===== src/rtl/nmr_bstrm_dpath.sv =====
// nmr_bstrm_dpath: converts sequencer commands (pattern / constant runs /
// seq_end) into a serial control bitstream on BSTRM_OUT, one bit per CLK.
// A one-entry command buffer feeds an active segment register so that
// consecutive segments are emitted without idle cycles.
// Optional feature: define NMR_BSTRM_DPATH_BITCNT_EN to add the BIT_CNT
// output, a saturating count of cycles with BSTRM_ACTIVE=1.
module nmr_bstrm_dpath #(
    parameter int DATA_WIDTH = 120,
    parameter int CNT_WIDTH  = 32
) (
    input  logic                  CLK,
    input  logic                  RST,
    input  logic                  DPATH_START,
    output logic                  DPATH_BUF_RDY,
    input  logic [DATA_WIDTH-1:0] data_reg,
    input  logic                  seq_end_reg,
    input  logic                  pattern_mode_reg,
    input  logic                  all_1s_mode_reg,
    input  logic                  all_0s_mode_reg,
    input  logic                  ERR_CLR,
    output logic                  BSTRM_OUT,
    output logic                  BSTRM_ACTIVE,
    output logic                  SEQ_DONE,
    output logic                  UNDERRUN,
    output logic                  OVERRUN
`ifdef NMR_BSTRM_DPATH_BITCNT_EN
    ,
    output logic [31:0]           BIT_CNT
`endif
);

    // The remaining-count register must hold both a run length and the
    // pattern length, whichever needs more bits.
    localparam int PAT_CW = $clog2(DATA_WIDTH + 1);
    localparam int REM_W  = (CNT_WIDTH > PAT_CW) ? CNT_WIDTH : PAT_CW;

    typedef enum logic [1:0] {
        S_IDLE = 2'd0,
        S_RUN  = 2'd1,
        S_GAP  = 2'd2,
        S_END  = 2'd3
    } state_t;

    state_t                state_q, state_d;
    logic                  buf_full_q, buf_full_d;
    logic [DATA_WIDTH-1:0] buf_data_q, buf_data_d;
    logic                  buf_seq_end_q, buf_seq_end_d;
    logic                  buf_pat_q, buf_pat_d;
    logic                  buf_one_q, buf_one_d;
    logic                  buf_zero_q, buf_zero_d;
    logic [DATA_WIDTH-1:0] shift_q, shift_d;
    logic [REM_W-1:0]      rem_q, rem_d;
    logic                  seg_pat_q, seg_pat_d;
    logic                  seg_bit_q, seg_bit_d;
    logic                  bstrm_out_q, bstrm_out_d;
    logic                  bstrm_active_q, bstrm_active_d;
    logic                  seq_done_q, seq_done_d;
    logic                  buf_rdy_q, buf_rdy_d;
    logic                  underrun_q, underrun_d;
    logic                  overrun_q, overrun_d;

    logic                  seg_last;
    logic                  xfer;
    logic                  wr_acc;
    logic                  under_set;
    logic [CNT_WIDTH-1:0]  buf_run_len;

    assign buf_run_len = buf_data_q[CNT_WIDTH-1:0];
    assign seg_last    = (rem_q == REM_W'(1));

    // Handshake: the engine takes the buffer whenever it has no further bit of
    // the current segment to drive; a write is accepted into a free or freeing slot.
    always_comb begin
        xfer = 1'b0;
        unique case (state_q)
            S_RUN:   xfer = buf_full_q && seg_last;
            default: xfer = buf_full_q;
        endcase
        wr_acc = DPATH_START && (!buf_full_q || xfer);
    end

    // Next-state logic for the buffer, segment engine and status flags.
    always_comb begin
        state_d        = state_q;
        buf_full_d     = buf_full_q;
        buf_data_d     = buf_data_q;
        buf_seq_end_d  = buf_seq_end_q;
        buf_pat_d      = buf_pat_q;
        buf_one_d      = buf_one_q;
        buf_zero_d     = buf_zero_q;
        shift_d        = shift_q;
        rem_d          = rem_q;
        seg_pat_d      = seg_pat_q;
        seg_bit_d      = seg_bit_q;
        bstrm_out_d    = 1'b0;
        bstrm_active_d = 1'b0;
        seq_done_d     = seq_done_q;
        under_set      = 1'b0;

        if (wr_acc) begin
            buf_full_d    = 1'b1;
            buf_data_d    = data_reg;
            buf_seq_end_d = seq_end_reg;
            buf_pat_d     = pattern_mode_reg;
            buf_one_d     = all_1s_mode_reg;
            buf_zero_d    = all_0s_mode_reg;
        end else if (xfer) begin
            buf_full_d = 1'b0;
        end

        unique case (state_q)
            S_RUN: begin
                if (!seg_last) begin
                    rem_d          = rem_q - REM_W'(1);
                    bstrm_out_d    = seg_pat_q ? shift_q[0] : seg_bit_q;
                    bstrm_active_d = 1'b1;
                    shift_d        = shift_q >> 1;
                end else if (!buf_full_q) begin
                    under_set = 1'b1;
                    state_d   = S_IDLE;
                end
            end
            S_GAP: begin
                if (!buf_full_q) begin
                    under_set = 1'b1;
                    state_d   = S_IDLE;
                end
            end
            S_END: begin
                if (wr_acc) begin
                    seq_done_d = 1'b0;
                    state_d    = S_IDLE;
                end
            end
            default: ;
        endcase

        // Decode priority: seq_end > pattern > all_1s > all_0s; anything else
        // (including a zero-length run) is a null command that emits nothing.
        if (xfer) begin
            seq_done_d = 1'b0;
            if (buf_seq_end_q) begin
                state_d    = S_END;
                seq_done_d = 1'b1;
            end else if (buf_pat_q) begin
                state_d        = S_RUN;
                seg_pat_d      = 1'b1;
                rem_d          = REM_W'(DATA_WIDTH);
                bstrm_out_d    = buf_data_q[0];
                bstrm_active_d = 1'b1;
                shift_d        = buf_data_q >> 1;
            end else if ((buf_one_q || buf_zero_q) && (buf_run_len != '0)) begin
                state_d        = S_RUN;
                seg_pat_d      = 1'b0;
                seg_bit_d      = buf_one_q;
                rem_d          = REM_W'(buf_run_len);
                bstrm_out_d    = buf_one_q;
                bstrm_active_d = 1'b1;
            end else begin
                state_d = ((state_q == S_RUN) || (state_q == S_GAP)) ? S_GAP : S_IDLE;
            end
        end

        // Sticky error flags: a set in the same cycle beats a clear.
        underrun_d = ERR_CLR ? 1'b0 : underrun_q;
        overrun_d  = ERR_CLR ? 1'b0 : overrun_q;
        if (under_set) begin
            underrun_d = 1'b1;
        end
        if (DPATH_START && !wr_acc) begin
            overrun_d = 1'b1;
        end

        buf_rdy_d = ~buf_full_d;
    end

    // State and output registers; RST forces every output to its idle value at once.
    always_ff @(posedge CLK or posedge RST) begin
        if (RST) begin
            state_q        <= S_IDLE;
            buf_full_q     <= 1'b0;
            buf_data_q     <= '0;
            buf_seq_end_q  <= 1'b0;
            buf_pat_q      <= 1'b0;
            buf_one_q      <= 1'b0;
            buf_zero_q     <= 1'b0;
            shift_q        <= '0;
            rem_q          <= '0;
            seg_pat_q      <= 1'b0;
            seg_bit_q      <= 1'b0;
            bstrm_out_q    <= 1'b0;
            bstrm_active_q <= 1'b0;
            seq_done_q     <= 1'b0;
            buf_rdy_q      <= 1'b1;
            underrun_q     <= 1'b0;
            overrun_q      <= 1'b0;
        end else begin
            state_q        <= state_d;
            buf_full_q     <= buf_full_d;
            buf_data_q     <= buf_data_d;
            buf_seq_end_q  <= buf_seq_end_d;
            buf_pat_q      <= buf_pat_d;
            buf_one_q      <= buf_one_d;
            buf_zero_q     <= buf_zero_d;
            shift_q        <= shift_d;
            rem_q          <= rem_d;
            seg_pat_q      <= seg_pat_d;
            seg_bit_q      <= seg_bit_d;
            bstrm_out_q    <= bstrm_out_d;
            bstrm_active_q <= bstrm_active_d;
            seq_done_q     <= seq_done_d;
            buf_rdy_q      <= buf_rdy_d;
            underrun_q     <= underrun_d;
            overrun_q      <= overrun_d;
        end
    end

    assign BSTRM_OUT     = bstrm_out_q;
    assign BSTRM_ACTIVE  = bstrm_active_q;
    assign SEQ_DONE      = seq_done_q;
    assign DPATH_BUF_RDY = buf_rdy_q;
    assign UNDERRUN      = underrun_q;
    assign OVERRUN       = overrun_q;

`ifdef NMR_BSTRM_DPATH_BITCNT_EN
    logic [31:0] bit_cnt_q, bit_cnt_d;

    // Active-bit counter: restarts with the first command of a new sequence, saturates.
    always_comb begin
        bit_cnt_d = bit_cnt_q;
        if (wr_acc && ((state_q == S_IDLE) || (state_q == S_END))) begin
            bit_cnt_d = '0;
        end else if (bstrm_active_q && (bit_cnt_q != 32'hFFFF_FFFF)) begin
            bit_cnt_d = bit_cnt_q + 32'd1;
        end
    end

    // Counter register.
    always_ff @(posedge CLK or posedge RST) begin
        if (RST) begin
            bit_cnt_q <= '0;
        end else begin
            bit_cnt_q <= bit_cnt_d;
        end
    end

    assign BIT_CNT = bit_cnt_q;
`endif

endmodule

===== config.mk =====
export PLATFORM = asap7
export DESIGN_NAME = nmr_bstrm_dpath
export DESIGN_NICKNAME = d
export VERILOG_FILES = /design/src/rtl/nmr_bstrm_dpath.sv
export SDC_FILE = /design/constraint.sdc
export NUM_CORES = 1
export LEC_CHECK = 0
export ABC_AREA = 1
export BUFFER_PORTS_ARGS = -buffer_cell BUFx2_ASAP7_75t_R
export CORE_MARGIN = 0.5
export CORE_UTILIZATION = 29
export CORNER = TC
export CTS_BUF_LIST = BUFx4_ASAP7_75t_R BUFx8_ASAP7_75t_R BUFx16f_ASAP7_75t_R
export CTS_CLUSTER_DIAMETER = 8
export DETAILED_ROUTE_END_ITERATION = 12
export PLACE_DENSITY = 0.5
export SLEW_MARGIN = 10
export SYNTH_ARGS = -nofsm -noshare
export SYNTH_HDL_FRONTEND = slang
export SYNTH_SLANG_ARGS = --single-unit

===== constraint.sdc =====
# times in ps, capacitances in fF
create_clock -name CLK -period 1880 [get_ports CLK]
set_input_delay 376 -clock CLK [delete_from_list [all_inputs] [get_ports CLK]]
set_output_delay 376 -clock CLK [all_outputs]
set_load 2 [all_outputs]

Yosys cells after proc, flatten, opt, wreduce, memory -nomap -nowiden
Index checks and enable logic that the tools add are counted.

word-level totals
  register bits = 287
  input port bits = 128
  output and inout port bits = 6
  word-level logic and storage cells = 95

cells by class
  add/subtract/negate cells = 1
  equal/unequal tests = 6
  muxes and demuxes = 48
  bitwise logic cells = 3
  reduce and logical (&&, ||, !) cells = 20

operators with widths
  operator                                               number
  2-to-1 mux 120 bit                                     5
  2-to-1 mux 32 bit                                      6
  equality test 32 x 1 -> 1 bit (second input constant)  1
  nonzero test 32 bit                                    1
  subtractor 32 x 1 -> 32 bit (second input constant)    1
  2-to-1 mux 1 bit                                       27
  2-to-1 mux 2 bit                                       8
  nonzero test 2 bit                                     5
  inequality test 3 bit (second input constant)          2
  one-hot mux 2 bit (3 select lines)                     1
  AND reduction 3 bit                                    2
  equality test 2 bit (second input constant)            2
  logical AND 1 bit                                      4
  AND reduction 4 bit                                    1
  nonzero test 4 bit                                     1
  logical OR 1 bit                                       3
  NOT 1 bit                                              3
  equality test 2 x 1 -> 1 bit (second input constant)   1
  zero test 1 bit                                        2
  one-hot mux 1 bit (2 select lines)                     1
  AND reduction 2 bit                                    1

Longest topological paths before layout
Gate-level depths: netlist of run 1.

  depth in word-level cells = 8
  depth in mapped cells = 12

Worst setup path before layout of run 1
OpenSTA, ideal clock, no wires.

  path kind = input-to-reg
  from = input DPATH_START
  to = register state_q[0]
  arrival time = 507.2 ps
  required time = 1851.8 ps
  path slack = 1344.6 ps
  cell stages on the path = 6
  path through = BUFx2 -> INVx1 -> NOR2x1 -> OR3x1 -> AO21x1 -> NAND3x1

on the way
  word-level cells in the longest chain between the ends = 3

ends and longest elaborated chain
  what                                    line  text
  start: declaration                      13    input logic DPATH_START,
  logical AND 1 bit                       79    wr_acc = DPATH_START && (!buf_full_q || xfer);
  inequality test 3 bit (no source line)  -
  AND reduction 3 bit (no source line)    -
  end signal: assignment                  198   state_q <= state_d;
  end: declaration                        44    state_t state_q, state_d;

Every way passes these cells.
A chain may end at the register's enable or synchronous reset.

Worst setup path in the final report of run 1
  from = register rem_q[13]
  to = register buf_data_q[20]

on the way
  word-level cells in the longest chain between the ends = 5

ends and longest elaborated chain
  what                           line  text
  start: declaration             52    logic [REM_W-1:0] rem_q, rem_d;
  start signal: assignment       206   rem_q <= rem_d;
  equality test 32 x 1 -> 1 bit  69    assign seg_last = (rem_q == REM_W'(1));
  logical AND 1 bit              76    S_RUN: xfer = buf_full_q && seg_last;
  2-to-1 mux 1 bit               75    unique case (state_q)
  logical OR 1 bit               79
  logical AND 1 bit              79
  end signal: assignment         200   buf_data_q <= buf_data_d;
  end: declaration               46    logic [DATA_WIDTH-1:0] buf_data_q, buf_data_d;

Every way passes these cells.

==> results of run 1 <==
-- Yosys cell counts (5+ instances only) --
cell         instances
OAI21x1            154
AOI22x1             53
AND2x2              17
XNOR2x2              8
NAND2x2              6
NAND2x1            144
BUFx3               22
AOI21x1             80
NAND3x1              7
OA21x2              47
BUFx6f               5
AO21x1              90
DFFASRHQNx1        287
BUFx2               50
XOR2x2              16
INVx1              196
AND3x1              94
NOR2x1             122
-- flip-flops by register name, summed over array words and instances (netlist names), 2 cells and up --
signal	flops
buf_data_q	120
shift_q	120
rem_q	32
state_q	2
-- critical path: cells and delay by family (launching register included) --
family / cells / cell delay, ps
simple gates: 6 / 320
buf+inv: 4 / 190
flops: 1 / 80
compound gates: 2 / 49
-- cell families (layout without fill, tap and decap cells) --
family	count (synthesis)	in the layout
buf+inv	277	392
other cells	1	287
simple gates	404	404
flops	287	287
compound gates	429	429
xor+xnor	24	24
-- metal layers --
| metal | routed length (um) | share of wire [%] | vias up | GRT usage (%) |
|---|---|---|---|---|
| M7 | 0 | 0 | - | 0 |
| M6 | 0 | 0 | 0 | 0 |
| M5 | 122 | 2.6 | 0 | 1.37 |
| M4 | 249 | 5.3 | 112 | 1.15 |
| M3 | 2280 | 48 | 504 | 14.2 |
| M2 | 2050 | 44 | 8114 | 18.2 |
| M1 | - | - | 5085 | - |
-- placed cells by master, fill, tap and decap left out, types with 5 or more instances in the layout --
cell / instances
NAND2x2: 6
BUFx2: 133
TIEHIx1: 287
DFFASRHQNx1: 287
OA21x2: 47
NAND2x1: 144
BUFx6f: 5
XOR2x2: 16
AND3x1: 94
AOI22x1: 53
INVx1: 194
OAI21x1: 154
AO21x1: 90
XNOR2x2: 8
NAND3x1: 7
BUFx3: 6
AND2x2: 17
BUFx16f: 24
AOI21x1: 80
NOR2x1: 122
-- layout make-up --
type                       count  area, um2  share of cell area (%)
tie                          287       12.6                    5.00
timing repair buffer         146       11.8                    4.71
sequential                   287        109                    43.3
multi-input combinational    857       88.9                    35.4
clock buffer                  27       8.22                    3.28
tap                          251       7.32                    2.92
inverter                     198       8.78                    3.50
clock inverter                21       4.68                    1.86
-- metrics by stage --
| stage | std cells | utilization (%) | power (uW) |
|---|---|---|---|
| after floorplan | 1708 | - | 177 |
| after global placement | 2024 | 32.5 | 185 |
| after detailed placement | 2024 | 32.5 | 185 |
| after CTS | 2072 | 34.2 | 381 |
| after global routing | 2074 | 34.4 | 389 |
| final | 2074 | 34.4 | 377 |
-- how the worst max path moves through the flow --
stage	from	endpoint	slack (ps)	cells after the start
floorplan	RST	DPATH_BUF_RDY	415	1
global placement	rem_q[4]	buf_data_q[97]	1154	10
detailed placement	rem_q[13]	buf_data_q[97]	1143	10
CTS	rem_q[13]	buf_data_q[100]	1143	10
global route	rem_q[4]	buf_data_q[22]	1083	12
finish	rem_q[13]	buf_data_q[20]	1117	12
-- power by group --
part	switching, uW	internal [uW]	leakage (uW)
registers	6.85	139	0.0478
clock network	91.7	103	0.0171
logic	21.6	14.2	0.124
total	120	257	0.188
==> impl_metrics.csv, run 1 <==
group,metric,value,unit
logic_synthesis,synth.area.top_cells,"DFFASRHQNx1 51%, OAI21x1 8.4%, NAND2x1 5.9%",
logic_synthesis,yosysUniqueCellTypes,30,
placed_design,gp_congestion,0.532,
setup_path,cp_cell_sequence,"NAND2x1, NOR2x1, NAND2x2, NOR2x1, AOI21x1, BUFx6f, NAND2x2, NAND2x2, BUFx6f, BUFx24, BUFx24, AO21x1",
placed_design,place_ws,1143,ps
logic_synthesis,synth_top_area_cell,"DFFASRHQNx1",
routing,vias,13815,
logic_synthesis,yosys.area.top_type_share,51.1,%
hold_path,holdCritPathClass,"reg2reg",
run_status,status,"complete, no violations",
floorplanning,die_h,28.1,um
cts,ctsHoldBuffers,0,
placed_design,port_buffers,133,
timing,tns,0,ps
cts,cts_num_sinks,287,
setup_path,r2r_setup_slack,1117,ps
layout,drive_above_1_share,16.3,%
logic_synthesis,postSynth.asyncResetShare,100,%
setup_path,cp-start-kind,"register",
hold_path,worstHoldPathCells,1,
logic_synthesis,yosysSeqAreaShare,51.1,%
cts,cts-buffers-inserted,27,
timing,min_period,763,ps
logic_synthesis,ys_ff_latch,287,
layout,fillers,3589,
layout,area_delta_synth_final,17.9,%
global_route,grtUsageTotal,7.14,%
floorplanning,placementRows,100,
timing,rsz0062_at_grt,"no",
cts,cts_setup_buffers,0,
logic_synthesis,synthCells,1422,
routing,drc_errors,0,
timing,maxSlewViolCount,0,
floorplanning,die_x,28.1,um
hold_path,min_to,"shift_q[68]",
routing,detail-route-antenna-nets,0,
routing,routed_via_density,6.66,
floorplanning,die_area,789,um2
routing,dr.pass1.iters,4,
routing,drt-wirelength-per-cell,2.27,um
floorplanning,core,730,um2
setup_path,r2r_start,"rem_q[13]",
global_route,grt_pass1_vias,12834,
global_route,grt_pass1_wl,7230,um
logic_synthesis,synth-compound-area-share,22.7,%
timing,final_hold_viol_count,0,
timing,relSlewSlack,21.3,%
placed_design,post_dp_cell_area,237,um2
timing,setup_viol,0,
setup_path,required,1951,ps
job,drv_cap,0,
logic_synthesis,netlist_area,213,um2
setup_path,cp_data_arrival_time,834,ps
layout,fin_area,251,um2
cts,insertion_delay,97,ps
cts,cts_tree,"done",
setup_path,cp_slowest_stage_delay,137,ps
timing,fmax,1.31,GHz
cts,clockBufferDepth,3,
global_route,grt_overflow_total,0,
timing,layout_setup_ws,1117,ps
power_and_ir_drop,total_leakage_power,0.188,uW
timing,tightest_slew,252,ps
cts,path_clk_slew,16,ps
power_and_ir_drop,powerDensity,1500,nW/um2
logic_synthesis,synth_comb_area_leader,"compound AO/OA/AOI/OAI gates",
setup_path,timing.rr.end,"buf_data_q[20]",
hold_path,min_from,"buf_data_q[69]",
power_and_ir_drop,max-vdd-ir-drop,0.656,mV
floorplanning,start_util,29.1,%
timing,fin_skew,10.8,ps
logic_synthesis,syn_area_per_cell,0.150,um2
setup_path,path_class,"reg2reg",
logic_synthesis,synth-xor-area-share,1.81,%
setup_path,crit_path_frequent_cell,"NAND2x2",
cts,cts_resized,0,
setup_path,cpMaxStageDelayCell,"NAND2x2",
logic_synthesis,ys.flop_type,"DFFASRHQNx1",
routing,drt_wl_total,4700,um
placed_design,hpwl,3100,um
logic_synthesis,synth_adder_area_share,0,%
timing,finalCritPeriodShare,40.6,%
setup_path,ff2ff_path_depth,12,
logic_synthesis,yosys.area_share.simple,17.2,%
cts,root_buffer,"BUFx8",
setup_path,endpoint_kind,"register",
logic_synthesis,synth_warnings,1,
global_route,grt_max_degree,119,
layout,diodes,0,
routing,drt_iter0_drc,266,
setup_path,path_max_fanout,67,
floorplanning,ios,134,
layout,layout.nets,1932,
cts,cts_max_level,1,
timing,holdWs,52.0,ps
No activity file was read; power rests on OpenSTA's default activity.
==> run 2, diff against run 1 <==
==> constraint.sdc (replaced) <==
# times in ps, capacitances in fF
create_clock -name CLK -period 780 [get_ports CLK]
set_input_delay 156 -clock CLK [delete_from_list [all_inputs] [get_ports CLK]]
set_output_delay 156 -clock CLK [all_outputs]
set_load 2 [all_outputs]
==> run 2 against run 1 <==
  * Clock skew shrank 0.61 ps
  * Critical path depth shrank 2
  * Combinational power is 140% higher
  * Highest routed layer unchanged
==> impl_metrics.csv, run 2 (synthesis gave the netlist of run 1 again) <==
group,metric,value,unit
floorplanning,die_area,789,um2
setup_path,endpoint_kind,"register",
layout,drive_above_1_share,16.6,%
cts,clockBufferDepth,3,
timing,min_period,609,ps
setup_path,path_class,"reg2reg",
hold_path,holdCritPathClass,"reg2reg",
cts,cts_resized,0,
timing,finalCritPeriodShare,78.0,%
layout,layout_common_cells,"287 x DFFASRHQNx1, 287 x TIEHIx1, 194 x INVx1, 154 x OAI21x1, 144 x NAND2x1",
floorplanning,start_util,29.1,%
cts,path_clk_slew,16,ps
placed_design,post_dp_cell_area,238,um2
job,drv_cap,0,
setup_path,crit_start,"rem_q[4]",
setup_path,required,861,ps
floorplanning,ios,134,
cts,cts_setup_buffers,0,
setup_path,path_max_fanout,52,
cts,cts_max_level,1,
timing,rsz0062_at_grt,"no",
routing,detail-route-antenna-nets,0,
layout,layout.nets,1936,
cts,cts_tree,"done",
floorplanning,die_h,28.1,um
layout,top_regs,"buf_data_q x120, shift_q x120, rem_q x32",
placed_design,port_buffers,133,
global_route,grt_overflow_total,0,
power_and_ir_drop,total_leakage_power,0.189,uW
floorplanning,placementRows,100,
cts,cts-buffers-inserted,29,
routing,vias,13655,
layout,fin_area,252,um2
timing,fin_skew,10.2,ps
routing,routed_via_density,6.56,
routing,drc_errors,0,
routing,drt_wl_total,4710,um
timing,final_hold_viol_count,0,
routing,dr.pass1.iters,4,
cts,root_buffer,"BUFx8",
floorplanning,core,730,um2
routing,drt_iter0_drc,234,
cts,cts_num_sinks,287,
setup_path,cp-start-kind,"register",
power_and_ir_drop,powerDensity,3750,nW/um2
timing,tns,0,ps
timing,maxSlewViolCount,0,
timing,relSlewSlack,25.3,%
setup_path,cp_data_arrival_time,690,ps
layout,area_delta_synth_final,18.3,%
hold_path,min_from,"buf_data_q[80]",
timing,holdWs,50.5,ps
floorplanning,die_x,28.1,um
power_and_ir_drop,max-vdd-ir-drop,1.91,mV
timing,tightest_slew,239,ps
cts,insertion_delay,98,ps
placed_design,gp_congestion,0.528,
global_route,grtUsageTotal,7.22,%
global_route,grt_pass1_wl,7310,um
layout,diodes,0,
timing,fmax,1.64,GHz
routing,drt-wirelength-per-cell,2.26,um
cts,ctsHoldBuffers,0,
placed_design,hpwl,3180,um
timing,setup_viol,0,
run_status,status,"complete, no violations",
setup_path,r2r_start,"rem_q[4]",
global_route,grt_max_degree,125,
global_route,grt_pass1_vias,12934,
==> run 2: changes by cell type in the layout (fill, tap and decap cells not counted), moves of 2 or more <==
cell        delta
BUFx16f        +2
BUFx3          +4
CKINVDCx11     -2
INVx11         +2
INVx5          -2
INVx8          +5
==> run 2: metrics by stage <==
step / utilization (%) / total power (uW) / std cells / worst slack, ps
final: 34.5 / 946 / 2081 / 171
after global routing: 34.5 / 977 / 2081 / 143
after CTS: 34.4 / 954 / 2080 / 178
after detailed placement: 32.5 / 446 / 2027 / 181
after global placement: 32.5 / 446 / 2027 / 185
after floorplan: - / 425 / 1708 / 77.7
==> run 2: cell type report <==
class / count / area, um2
clock inverters: 22 / 4.81
repair buffers: 148 / 11.6
multi-input cells: 857 / 88.9
well taps: 251 / 7.32
clock buffers: 31 / 9.14
fillers: 3607 / 479
inverters: 198 / 8.84
flip-flops and latches: 287 / 109
tie cells: 287 / 12.6
==> run 2: power by group <==
group | leakage [uW] | switching [uW] | internal, uW
registers | 0.0478 | 17.0 | 335
clock network | 0.0190 | 231 | 275
logic | 0.122 | 52.1 | 34.7
total | 0.189 | 300 | 645
==> run 2: metal layers <==
metal  up-vias  GRT usage [%]  routed length, um
M2        7918           18.4               2040
M5           0           1.20                103
M6           0              0                  0
M4         119           1.08                251
M3         522           14.6               2310
M1        5096              -                  -
M7           -              0                  0
==> run 2: path summary, 6_finish.rpt <==
| path | end | slack, ps | depth (start not counted) |
|---|---|---|---|
| min | shift_q[79] | 51 | 1 |
| max reg2reg | shift_q[22] | 171 | 10 |
| max in group asynchronous | DPATH_BUF_RDY | 501 | 4 |
| max | shift_q[22] | 171 | 10 |
| min reg2reg | shift_q[79] | 51 | 1 |
| min in group asynchronous | buf_data_q[26] | 77 | 2 |
==> run 2: critical path, cell delays in order, from the launching register on <==
cell         delay [ps]
DFFASRHQNx1          81
NAND2x1              27
NOR2x1               27
NAND2x1              26
NOR2x1               23
AOI21x1              33
BUFx3                62
NOR2x2               55
AND2x2               82
INVx3               119
OAI21x1              26
==> run 3, diff against run 2 <==
--- a/config.mk
+++ b/config.mk
@@ -5,7 +5,7 @@
 export SDC_FILE = /design/constraint.sdc
 export NUM_CORES = 1
 export LEC_CHECK = 0
-export ABC_AREA = 1
+export ABC_AREA = 0
 export BUFFER_PORTS_ARGS = -buffer_cell BUFx2_ASAP7_75t_R
 export CORE_MARGIN = 0.5
 export CORE_UTILIZATION = 29
@@ -13,7 +13,7 @@
 export CTS_BUF_LIST = BUFx4_ASAP7_75t_R BUFx8_ASAP7_75t_R BUFx16f_ASAP7_75t_R
 export CTS_CLUSTER_DIAMETER = 8
 export DETAILED_ROUTE_END_ITERATION = 12
-export PLACE_DENSITY = 0.5
+export PLACE_DENSITY = 0.51
 export SLEW_MARGIN = 10
 export SYNTH_ARGS = -nofsm -noshare
 export SYNTH_HDL_FRONTEND = slang
==> constraint.sdc (replaced) <==
# times in ps, capacitances in fF
create_clock -name CLK -period 534 [get_ports CLK]
set_input_delay 106.8 -clock CLK [delete_from_list [all_inputs] [get_ports CLK]]
set_output_delay 106.8 -clock CLK [all_outputs]
set_load 2 [all_outputs]
==> run 3 against run 2 <==
  * Worst setup slack lost 81 ps
  * Combinational power rose to 16 times the previous value
  * Final cell count is 10% lower
  * Via count fell by 6.3%
  * Global-route usage fell by 0.38 points
  * Total power rose to 3.6 times the previous value
  * Non-clock buffer count stayed put
  * Synthesized area decreased by 7.9%
  * Flip-flop and latch count unchanged
  * Clock-buffer cell count stayed put
  * Critical path type unchanged
  * Highest routed layer unchanged
==> impl_metrics.csv, run 3 <==
group,metric,value,unit
logic_synthesis,synth_top_area_cell,"DFFASRHQNx1",
routing,drt_iter0_drc,349,
routing,top_layer,"M5",
hold_path,holdCritPathClass,"in2async",
floorplanning,die_area,729,um2
setup_path,path_class,"reg2reg",
timing,fin_skew,12.6,ps
floorplanning,die_x,27.0,um
logic_synthesis,synth_warnings,1,
logic_synthesis,postSynth.asyncResetShare,100,%
setup_path,cp_slowest_stage_delay,79,ps
cts,cts-buffers-inserted,29,
setup_path,timing.rr.end,"buf_data_q[70]",
timing,final_hold_viol_count,0,
setup_path,cpMaxStageDelayCell,"DFFASRHQNx1",
layout,top_regs,"buf_data_q x120, shift_q x120, rem_q x32",
floorplanning,core,672,um2
layout,layout.nets,1730,
timing,setup_viol,0,
global_route,grtUsageTotal,6.83,%
cts,cts_tree,"done",
layout,diodes,0,
setup_path,cp-start-kind,"register",
logic_synthesis,yosysMostFrequentCell,"DFFASRHQNx1",
placed_design,port_buffers,133,
logic_synthesis,netlist_area,196,um2
cts,cts_resized,0,
setup_path,cp.buffers_inverters,1,
cts,ctsHoldBuffers,0,
power_and_ir_drop,max-vdd-ir-drop,6.27,mV
timing,tns,0,ps
cts,root_buffer,"BUFx8",
routing,m4WireLength,318,um
routing,drt-m2-wl,1760,um
floorplanning,die_h,27.0,um
global_route,grt_overflow_total,0,
routing,m3_length,1970,um
floorplanning,placementRows,96,
setup_path,ff2ff_path_depth,7,
routing,drt-wirelength-per-cell,2.24,um
logic_synthesis,synthCells,1216,
setup_path,r2r_start,"rem_q[13]",
placed_design,hpwl,2620,um
placed_design,dp_cells,1812,
global_route,grt_max_degree,128,
job,drv_cap,0,
setup_path,cp_cell_sequence,"AND5x1, AND4x1, AO31x2, OAI21x1, BUFx24, NAND2x1, OA21x2",
power_and_ir_drop,powerDensity,14700,nW/um2
logic_synthesis,ys.flop_type,"DFFASRHQNx1",
logic_synthesis,yosysSeqAreaShare,55.5,%
setup_path,required,611,ps
timing,min_period,444,ps
logic_synthesis,ys_ff_latch,287,
layout,area_delta_synth_final,19.5,%
logic_synthesis,yosys.area.top_type_share,55.5,%
logic_synthesis,syn_area_per_cell,0.161,um2
floorplanning,ios,134,
setup_path,cp_top_family,"simple AND/OR/NAND/NOR gates",
timing,fmax,2.25,GHz
layout,drive_above_1_share,23.8,%
routing,vias,12798,
cts,cts_max_level,1,
setup_path,endpoint_kind,"register",
setup_path,cp_data_arrival_time,521,ps
power_and_ir_drop,total_leakage_power,0.147,uW
logic_synthesis,synth.area.top_cells,"DFFASRHQNx1 55%, OAI22x1 8.8%, OA21x2 6.7%",
setup_path,r2r_setup_slack,90,ps
routing,drt_wl_total,4180,um
placed_design,gp_congestion,0.527,
cts,clockBufferDepth,3,
routing,detail-route-antenna-nets,0,
routing,routed_via_density,6.86,
routing,drc_errors,0,
cts,cts_num_sinks,287,
cts,path_clk_slew,14,ps
timing,finalCritPeriodShare,83.1,%
logic_synthesis,yosysUniqueCellTypes,34,
global_route,grt_pass1_vias,11841,
setup_path,path_max_fanout,127,
timing,relSlewSlack,12.3,%
floorplanning,start_util,29.2,%
logic_synthesis,synth_common_cells,"287 x DFFASRHQNx1, 157 x INVx1, 147 x NAND2x1",
timing,rsz0062_at_grt,"no",
cts,insertion_delay,103,ps
routing,dr.pass1.iters,4,
timing,tightest_slew,281,ps
cts,cts_setup_buffers,0,
global_route,grt_pass1_wl,6500,um
layout,layout_common_cells,"287 x DFFASRHQNx1, 287 x TIEHIx1, 156 x INVx1, 147 x NAND2x1, 133 x BUFx2",
run_status,status,"complete, no violations",
timing,maxSlewViolCount,0,
layout,fin_cells,1866,
run 3: changes by cell type after synthesis, moves of 36 or more:
cell	before	now
OAI22x1	1	118
AOI21x1	80	4
AOI22x1	53	0
AO21x1	90	126
OAI21x1	154	2
NOR2x1	122	1
OA21x2	47	128
AND3x1	94	27
INVx1	196	157
run 3: worst max-delay path by stage:
| stage | startpoint | to | slack, ps | depth (start not counted) |
|---|---|---|---|---|
| 2_1_floorplan | RST | DPATH_BUF_RDY | 61 | 1 |
| 6_report | rem_q[13] | buf_data_q[70] | 90 | 7 |
| 4_1_cts | rem_q[13] | rem_q[4] | 97 | 7 |
| 3_5_place_dp | rem_q[13] | rem_q[4] | 98 | 7 |
| 3_3_place_gp | rem_q[13] | rem_q[4] | 100 | 7 |
| 5_1_grt | rem_q[13] | buf_data_q[70] | 75 | 7 |
run 3: report_power, final:
part	switching [uW]	leakage (uW)	internal, uW
Combinational	707	0.0790	683
Clock	313	0.0177	392
Sequential	279	0.0502	1070
Total	1300	0.147	2140
run 3: logic make-up after synthesis:
logic type	count (synthesis)	synth area share, %
buffers and inverters	236	6.74
other	1	0.0223
AOI/OAI and AO/OA	418	23.9
DFF	287	55.5
xor gates and xnor gates	29	2.37
and+or+nand+nor	245	11.5
run 3: final cells by class:
cell class	count	area, um2
Inverter	157	6.97
Tap cell	241	7.03
Tie cell	287	12.6
Clock inverter	23	3.99
Fill cell	3137	437
Sequential cell	287	109
Clock buffer	31	9.14
Timing Repair Buffer	148	11.9
Multi-Input combinational cell	692	74.1
run 3: stage by stage:
step,worst slack [ps],utilization [%],total power [uW],instance area (um2),hold WS [ps]
after floorplan,61.2,-,2600,209,58.4
after global placement,100,32.9,2740,221,61.2
after detailed placement,97.7,32.9,2750,221,61.3
after CTS,97.0,34.9,3460,234,20.4
after global routing,75.2,34.9,3570,234,20.1
final,90.1,34.9,3440,234,19.8
run 3: layer usage:
layer  GRT usage, %  up-vias
M6                0        0
M7                0        -
M4             1.74      114
M1                -     4648
M5             1.44        0
M2             17.3     7440
M3             13.2      596
